$ cat src/rtl/sipo_frame_loader_if.sv
// sipo_frame_loader_if: serial strobe/start/ack inputs and held word/status outputs of the frame loader
interface sipo_frame_loader_if #(parameter int N = 8, parameter int CNT_W = 3);
  logic serial_in;
  logic serial_en;
  logic start;
  logic data_ack;
  logic [N-1:0] data_out;
  logic word_pending;
  logic busy;
  logic [CNT_W-1:0] bit_count;
  logic frame_err;
  logic overrun;
  modport master(
    output serial_in, serial_en, start, data_ack,
    input data_out, word_pending, busy, bit_count, frame_err, overrun
  );
  modport slave(
    input serial_in, serial_en, start, data_ack,
    output data_out, word_pending, busy, bit_count, frame_err, overrun
  );
endinterface

$ cat src/rtl/sipo_frame_loader.sv
// sipo_frame_loader: assembles N serial bits into a held, ack-qualified word for a downstream PIPO bank
module sipo_frame_loader #(
  parameter int N = 8,
  parameter int CNT_W = 3,
  parameter bit MSB_FIRST = 1'b1
) (
  input logic CLK_BAR,
  input logic CLR,
  sipo_frame_loader_if.slave bus
);
  typedef enum logic {IDLE, SHIFT} state_t;
  state_t state, state_n;
  logic [N-1:0] sr, sr_n, dout, dout_n, shifted;
  logic [CNT_W-1:0] cnt, cnt_n;
  logic pend, pend_n, ferr, ferr_n, ovr, ovr_n;
  assign shifted = MSB_FIRST ? {sr[N-2:0], bus.serial_in} : {bus.serial_in, sr[N-1:1]};
  always_ff @(negedge CLK_BAR) begin
    if (CLR) begin
      state <= IDLE;
      sr <= '0;
      dout <= '0;
      cnt <= '0;
      pend <= 1'b0;
      ferr <= 1'b0;
      ovr <= 1'b0;
    end else begin
      state <= state_n;
      sr <= sr_n;
      dout <= dout_n;
      cnt <= cnt_n;
      pend <= pend_n;
      ferr <= ferr_n;
      ovr <= ovr_n;
    end
  end
  // completion wins over a same-edge ack, so pend_n is overridden to 1 there
  always_comb begin
    state_n = state;
    sr_n = sr;
    dout_n = dout;
    cnt_n = cnt;
    pend_n = pend & ~bus.data_ack;
    ferr_n = 1'b0;
    ovr_n = ovr;
    if (state == IDLE) begin
      if (bus.start) begin
        state_n = SHIFT;
        sr_n = '0;
        cnt_n = '0;
      end
    end else if (bus.start) begin
      sr_n = '0;
      cnt_n = '0;
      ferr_n = 1'b1;
    end else if (bus.serial_en) begin
      sr_n = shifted;
      cnt_n = cnt + 1'b1;
      if (cnt == CNT_W'(N - 1)) begin
        dout_n = shifted;
        cnt_n = '0;
        state_n = IDLE;
        pend_n = 1'b1;
        ovr_n = ovr | (pend & ~bus.data_ack);
      end
    end
  end
  assign bus.data_out = dout;
  assign bus.word_pending = pend;
  assign bus.busy = (state == SHIFT);
  assign bus.bit_count = cnt;
  assign bus.frame_err = ferr;
  assign bus.overrun = ovr;
endmodule

$ cat src/flat_wrapper.sv
// flat-port wrapper written by rule: the top's interface ports become plain ports
module sipo_frame_loader_flat 
#(
  parameter int N = 8,
  parameter int CNT_W = 3,
  parameter bit MSB_FIRST = 1'b1
)
  (CLK_BAR, CLR, bus_serial_in, bus_serial_en, bus_start, bus_data_ack, bus_data_out, bus_word_pending, bus_busy, bus_bit_count, bus_frame_err, bus_overrun);
  sipo_frame_loader_if #(.N(N), .CNT_W(CNT_W)) bus_i ();
  input logic CLK_BAR;
  input logic CLR;
  input wire logic [$bits(bus_i.serial_in)-1:0] bus_serial_in;
  input wire logic [$bits(bus_i.serial_en)-1:0] bus_serial_en;
  input wire logic [$bits(bus_i.start)-1:0] bus_start;
  input wire logic [$bits(bus_i.data_ack)-1:0] bus_data_ack;
  output wire logic [$bits(bus_i.data_out)-1:0] bus_data_out;
  output wire logic [$bits(bus_i.word_pending)-1:0] bus_word_pending;
  output wire logic [$bits(bus_i.busy)-1:0] bus_busy;
  output wire logic [$bits(bus_i.bit_count)-1:0] bus_bit_count;
  output wire logic [$bits(bus_i.frame_err)-1:0] bus_frame_err;
  output wire logic [$bits(bus_i.overrun)-1:0] bus_overrun;
  assign bus_i.serial_in = bus_serial_in;
  assign bus_i.serial_en = bus_serial_en;
  assign bus_i.start = bus_start;
  assign bus_i.data_ack = bus_data_ack;
  assign bus_data_out = bus_i.data_out;
  assign bus_word_pending = bus_i.word_pending;
  assign bus_busy = bus_i.busy;
  assign bus_bit_count = bus_i.bit_count;
  assign bus_frame_err = bus_i.frame_err;
  assign bus_overrun = bus_i.overrun;
  sipo_frame_loader #(.N(N), .CNT_W(CNT_W), .MSB_FIRST(MSB_FIRST)) u_core (.CLK_BAR(CLK_BAR), .CLR(CLR), .bus(bus_i));
endmodule
$ cat config.mk
export PLATFORM = asap7
export DESIGN_NAME = sipo_frame_loader_flat
export DESIGN_NICKNAME = d
export VERILOG_FILES = /design/src/rtl/sipo_frame_loader_if.sv /design/src/rtl/sipo_frame_loader.sv /design/src/flat_wrapper.sv
export SDC_FILE = /design/constraint.sdc
export NUM_CORES = 1
export LEC_CHECK = 0
export BUFFER_PORTS_ARGS = -buffer_cell BUFx2_ASAP7_75t_R
export CAP_MARGIN = 5
export CELL_PAD_IN_SITES_DETAIL_PLACEMENT = 1
export CELL_PAD_IN_SITES_GLOBAL_PLACEMENT = 2
export CORE_MARGIN = 2
export CORE_UTILIZATION = 35
export CORNER = WC
export CTS_CLUSTER_SIZE = 40
export DETAILED_ROUTE_END_ITERATION = 6
export MAX_ROUTING_LAYER = M5
export PLACE_DENSITY = 0.93
export SYNTH_ARGS = -nofsm -noshare
export SYNTH_HDL_FRONTEND = slang
export SYNTH_SLANG_ARGS = --single-unit
$ cat constraint.sdc
# times in ps, capacitances in fF
create_clock -name CLK_BAR -period 1080 [get_ports CLK_BAR]
set_clock_uncertainty 20 [all_clocks]
set_input_delay 108 -clock CLK_BAR [delete_from_list [all_inputs] [get_ports CLK_BAR]]
set_output_delay 108 -clock CLK_BAR [all_outputs]
set_load 0.5 [all_outputs]
==> results of run 1 <==
[layout by cell type (no fill, tap or decap), types with 3 or more instances in the layout]
| cell | Yosys | final |
|---|---|---|
| INVx1 | 24 | 24 |
| BUFx2 | 9 | 23 |
| DFFLQNx1 | 22 | 22 |
| OA21x2 | 13 | 13 |
| OA211x2 | 10 | 10 |
| OR3x1 | 9 | 9 |
| AND2x2 | 3 | 3 |
| AND3x1 | 3 | 3 |
[through the flow]
step | worst slack, ps | total power [uW] | util [%] | hold WS (ps)
6_report | 117.6 | 30.91 | 43.00 | 70.59
5_1_grt | 105.3 | 31.93 | 43.00 | 74.84
4_1_cts | 115.7 | 31.17 | 43.00 | 71.92
3_5_place_dp | 107.4 | 22.56 | 42.08 | 74.77
3_3_place_gp | 110.6 | 22.52 | 42.08 | 73.38
2_1_floorplan | 153.8 | 22.04 | - | 69.40
[registers in the layout (all words and copies together), names as in the netlist]
register / flops
u_core.bus.word_pending: 1
u_core.bus.busy: 1
u_core.bus.frame_err: 1
u_core.sr: 7
u_core.bus.data_out: 8
u_core.bus.overrun: 1
u_core.bus.bit_count: 3
[kinds of logic (layout without fill, tap and decap cells)]
| kind of cell | count (synthesis) | in the layout |
|---|---|---|
| flip-flops | 22 | 22 |
| AO/OA/AOI/OAI | 25 | 25 |
| XOR/XNOR | 2 | 2 |
| AND/OR/NAND/NOR | 22 | 22 |
| buffers and inverters | 37 | 49 |
[power breakdown]
part           switching [uW]  internal (uW)
clock                    5.51           3.55
sequential              0.247           19.1
combinational            1.17           1.17
[layout make-up]
| class | count | area share, % |
|---|---|---|
| Multi-Input combinational cell | 49 | 31.99 |
| Inverter | 25 | 7.109 |
| Clock buffer | 4 | 2.152 |
| Tap cell | 44 | 8.232 |
| Sequential cell | 22 | 41.16 |
| Timing Repair Buffer | 20 | 9.355 |
[worst min path at each step]
stage,endpoint,startpoint
4_1_cts,u_core.bus.overrun,u_core.bus.overrun
5_1_grt,u_core.bus.overrun,u_core.bus.overrun
3_3_place_gp,u_core.bus.overrun,u_core.bus.overrun
6_report,u_core.bus.overrun,u_core.bus.overrun
2_1_floorplan,u_core.bus.overrun,u_core.bus.overrun
3_5_place_dp,u_core.bus.overrun,u_core.bus.overrun
[metal layers]
layer  up-vias  global-route usage (%)  routed length [microns]
M5           0                   2.005                       17
M3          39                   5.832                      109
M7           -                       -                        0
M2         436                   6.106                      100
M4          14                  0.7949                       15
M1         362                       -                        -
M6           0                       -                        0
==> results.yml, run 1 <==
placement:
  place_congestion: 0.5268
  dp_hpwl_microns: 191.8
  io_buffers: 20
  placed_cells: 160
  place_area_sq_um: 15.25
floorplanning:
  die_w_microns: 10.21
  placementRows: 22
  dieArea_sq_um: 104.2
  coreArea_sq_um: 36.25
  die_h_microns: 10.21
  start_util_pct: 37.21
  io_pins: 21
setup_path:
  crit_type: "register to output port"
  worstPathRequired_ps: 952
  worstPathCellList: "INVx2 -> BUFx2"
  crit_path_start: "u_core.bus.busy"
  r2r_setup_slack_ps: 680
  rr_worst_depth: 4
  reg2reg_from: "u_core.bus.bit_count[2]"
  worstSetupStartpointType: "register"
  crit_cells: 2
  cpPeakStageDelay_ps: 141
  cp_max_fo: 10
  regToRegEndpoint: "u_core.bus.data_out[4]"
  endpoint_kind: "output port"
  worstSetupEndpoint: "bus_busy"
  critical_path.top_delay_family: "flip-flops"
  cp_slowest_cell: "DFFLQNx1"
  cp.arrival_ps: 834
  cp_num_buf_inv: 2
finish:
  seq_area_sq_um: 6.415
  diodes: 0
  nets: 127
  fin_area_sq_um: 15.59
  multiInputGateArea_sq_um: 4.986
  syn_to_final_growth_pct: 15.57
  final_cells: 164
  drive_gt1_share_pct: 45.00
  fillCellCount: 241
cts:
  cts_setup_buffers: 0
  cts.clk_slew.worst_paths_ps: 42
  clockBufferDepth: 2
  insertion_delay_ps: 72
  cts.sinks: 22
  cts_tree: "built"
  cts-root-buf: "BUFx2"
  htreeDepth: 1
  cts_inserted_buffers: 3
  ctsResizeCount: 0
  cts_hold_buf: 0
synth:
  ys_types: 19
  synth.avg_cell_area_sq_um: 0.1249
  synth.cell_area_sq_um: 13.49
  ys_seq_area_share_pct: 47.57
  synth_compound_area_share_pct: 20.00
  synth-seq-cells: 22
  synthTopCellsByCount: "INVx1 (24), DFFLQNx1 (22), OA21x2 (13)"
  synth_xor_area_share_pct: 2.378
  syn_inst: 108
  syn_nets: 114
  netlist.top_cell.by_area: "DFFLQNx1"
  synthSimpleGateAreaFrac_pct: 14.59
  yosysMostFrequentCell: "INVx1"
  synthAdderAreaFrac_pct: 0
  ys_async_sr_fraction_pct: 0
  yosys_warnings: 1
  synth_comb_area_leader: "compound AO/OA/AOI/OAI gates"
  netlist.area_leader.share_pct: 47.57
  ys.flop_type: "DFFLQNx1"
  synth_area_leaders: "DFFLQNx1 (48%), OA21x2 (9.8%), OA211x2 (8.6%)"
global_routing:
  first_global_vias: 841
  gr-total-overflow: 0
  grt_max_degree: 14
  grt_usage_pct: 3.922
  grt_first_pass_wirelength_microns: 399
route:
  route.vias.total: 851
  drc: 0
  viasPerCell: 5.189
  ant_nets: 0
  routed_wl_microns: 243
  first_pass_iters: 2
  drt_iter0_markers: 6
  wire_per_inst_microns: 1.482
power_and_ir_drop:
  p_leak_uw: 0.2018
  powerDensity_mw_per_mm2: 1983
  peakVddDrop_mv: 0.6344
timing:
  slew-limit-headroom_pct: 57.08
  setup_viol_count_final: 0
  finalHoldViolCount: 0
  tns_ps: 0
  worst_pin_slew_ps: 137.4
  rsz0062_at_grt: "false"
  slew_viol_final: 0
worst_hold_path:
  hold_depth: 1
  hp-class: "register to register"
status:
  status: "complete, no violations"
run:
  max_cap_violations: 0
Note: power is estimated with default switching activity, not from simulation.
==> inputs of run 2 (changes only) <==
--- a/config.mk
+++ b/config.mk
@@ -9,11 +9,12 @@
 export CAP_MARGIN = 5
 export CELL_PAD_IN_SITES_DETAIL_PLACEMENT = 1
 export CELL_PAD_IN_SITES_GLOBAL_PLACEMENT = 2
-export CORE_MARGIN = 2
+export CORE_MARGIN = 0.5
 export CORE_UTILIZATION = 35
 export CORNER = WC
 export CTS_CLUSTER_SIZE = 40
 export DETAILED_ROUTE_END_ITERATION = 6
+export GPL_TIMING_DRIVEN = 0
 export MAX_ROUTING_LAYER = M5
 export PLACE_DENSITY = 0.93
 export SYNTH_ARGS = -nofsm -noshare
==> results.yml, run 2 (synthesized netlist as in run 1, its figures left out) <==
setup_path:
  critical_path.top_delay_family: "buffers and inverters"
  endpoint_kind: "output port"
  crit_type: "register to output port"
  cp_max_fo: 10
  cp.arrival_ps: 818
  cpMostUsedCell: "BUFx2"
  worstSetupStartpointType: "register"
  cp_slowest_cell: "DFFLQNx1"
  cp_num_buf_inv: 3
  worstPathRequired_ps: 952
  cpPeakStageDelay_ps: 91
  worstPathCellList: "BUFx2 -> INVx2 -> BUFx2"
floorplanning:
  placementRows: 22
  io_pins: 21
  coreArea_sq_um: 36.57
  die_h_microns: 7.207
  dieArea_sq_um: 51.94
  die_w_microns: 7.207
  start_util_pct: 36.88
finish:
  post-route-util_pct: 44.98
  final_common_cell: "BUFx2"
  final_cell_mix: "BUFx2 (32), INVx1 (24), DFFLQNx1 (22)"
  diodes: 0
  largest_register_ffs: 8
  nets: 139
  syn_to_final_growth_pct: 21.95
  fillCellCount: 259
  final_cells: 175
  drive_gt1_share_pct: 49.62
cts:
  cts.sinks: 22
  cts-root-buf: "BUFx2"
  cts.clk_slew.worst_paths_ps: 41
  cts_setup_buffers: 0
  cts_tree: "built"
  clockBufferDepth: 2
  htreeDepth: 1
  cts_hold_buf: 0
  ctsResizeCount: 0
  cts_inserted_buffers: 3
  insertion_delay_ps: 72
timing:
  hold_ws_ps: 72.08
  worst_pin_slew_ps: 99.07
  finalHoldViolCount: 0
  rsz0062_at_grt: "false"
  tns_ps: 0
  setup_ws_ps: 134.2
  setup_viol_count_final: 0
  slew-limit-headroom_pct: 69.04
  slew_viol_final: 0
worst_hold_path:
  hp-class: "register to register"
route:
  drt_iter0_markers: 8
  ant_nets: 0
  wire_per_inst_microns: 1.217
  viasPerCell: 5.149
  route.vias.total: 901
  drc: 0
  first_pass_iters: 4
  routed_wl_microns: 213
global_routing:
  grt_usage_pct: 7.408
  first_global_vias: 923
  gr-total-overflow: 0
  grt_first_pass_wirelength_microns: 363
  grt_max_degree: 12
placement:
  io_buffers: 20
  place_congestion: 0.5240
  dp_hpwl_microns: 165.3
  placed_cells: 172
  dp_worst_setup_slack_ps: 101.5
power_and_ir_drop:
  peakVddDrop_mv: 0.4721
  powerDensity_mw_per_mm2: 1806
  p_leak_uw: 0.2276
status:
  status: "complete, no violations"
run:
  max_cap_violations: 0
==> run 2: cell types whose count changed in the layout (fill, tap and decap cells not counted), sizes merged <==
cell,before,now
BUF,24,35
==> run 2: stage by stage <==
stage                     power, uW  area, sq um
after floorplan               22.04        13.49
after global placement        22.81        16.23
after CTS                     30.04        16.45
after detailed placement      22.85        16.23
after global routing          30.65        16.45
final                         29.70        16.45
==> run 2: power by group <==
part | leakage (uW) | switching, uW | internal (uW)
Sequential | 0.0562 | 0.0833 | 19.1
Clock | 0.00283 | 5.33 | 2.26
Combinational | 0.169 | 1.36 | 1.39
==> run 2: final cells by class <==
| cell class | count | area [sq um] | share of cell area (%) |
|---|---|---|---|
| Sequential cell | 22 | 6.415 | 39.01 |
| Multi-Input combinational cell | 49 | 4.986 | 30.32 |
| Timing Repair Buffer | 20 | 1.458 | 8.865 |
| Tap cell | 44 | 1.283 | 7.801 |
| Inverter | 25 | 1.108 | 6.738 |
| Buffer | 12 | 0.9769 | 5.940 |
| Clock buffer | 3 | 0.2187 | 1.330 |
==> run 2: path summary, 6_finish.rpt <==
check                                        startpoint                endpoint  slack, ps  depth (start not counted)
worst min register to register       u_core.bus.overrun      u_core.bus.overrun         72                          1
worst max register to register  u_core.bus.bit_count[2]  u_core.bus.data_out[3]        676                          5
worst max-delay path                    u_core.bus.busy                bus_busy        134                          3
worst min-delay path                 u_core.bus.overrun      u_core.bus.overrun         72                          1
==> run 2: per-layer routing <==
metal,up-vias,share of wire [%],track usage (%),wire [microns]
M4,12,5.6,2.073,12
M1,385,-,-,-
M7,-,0,-,0
M3,32,47,11.27,100
M2,472,43,12.14,91
M5,0,3.8,2.377,8
M6,0,0,-,0
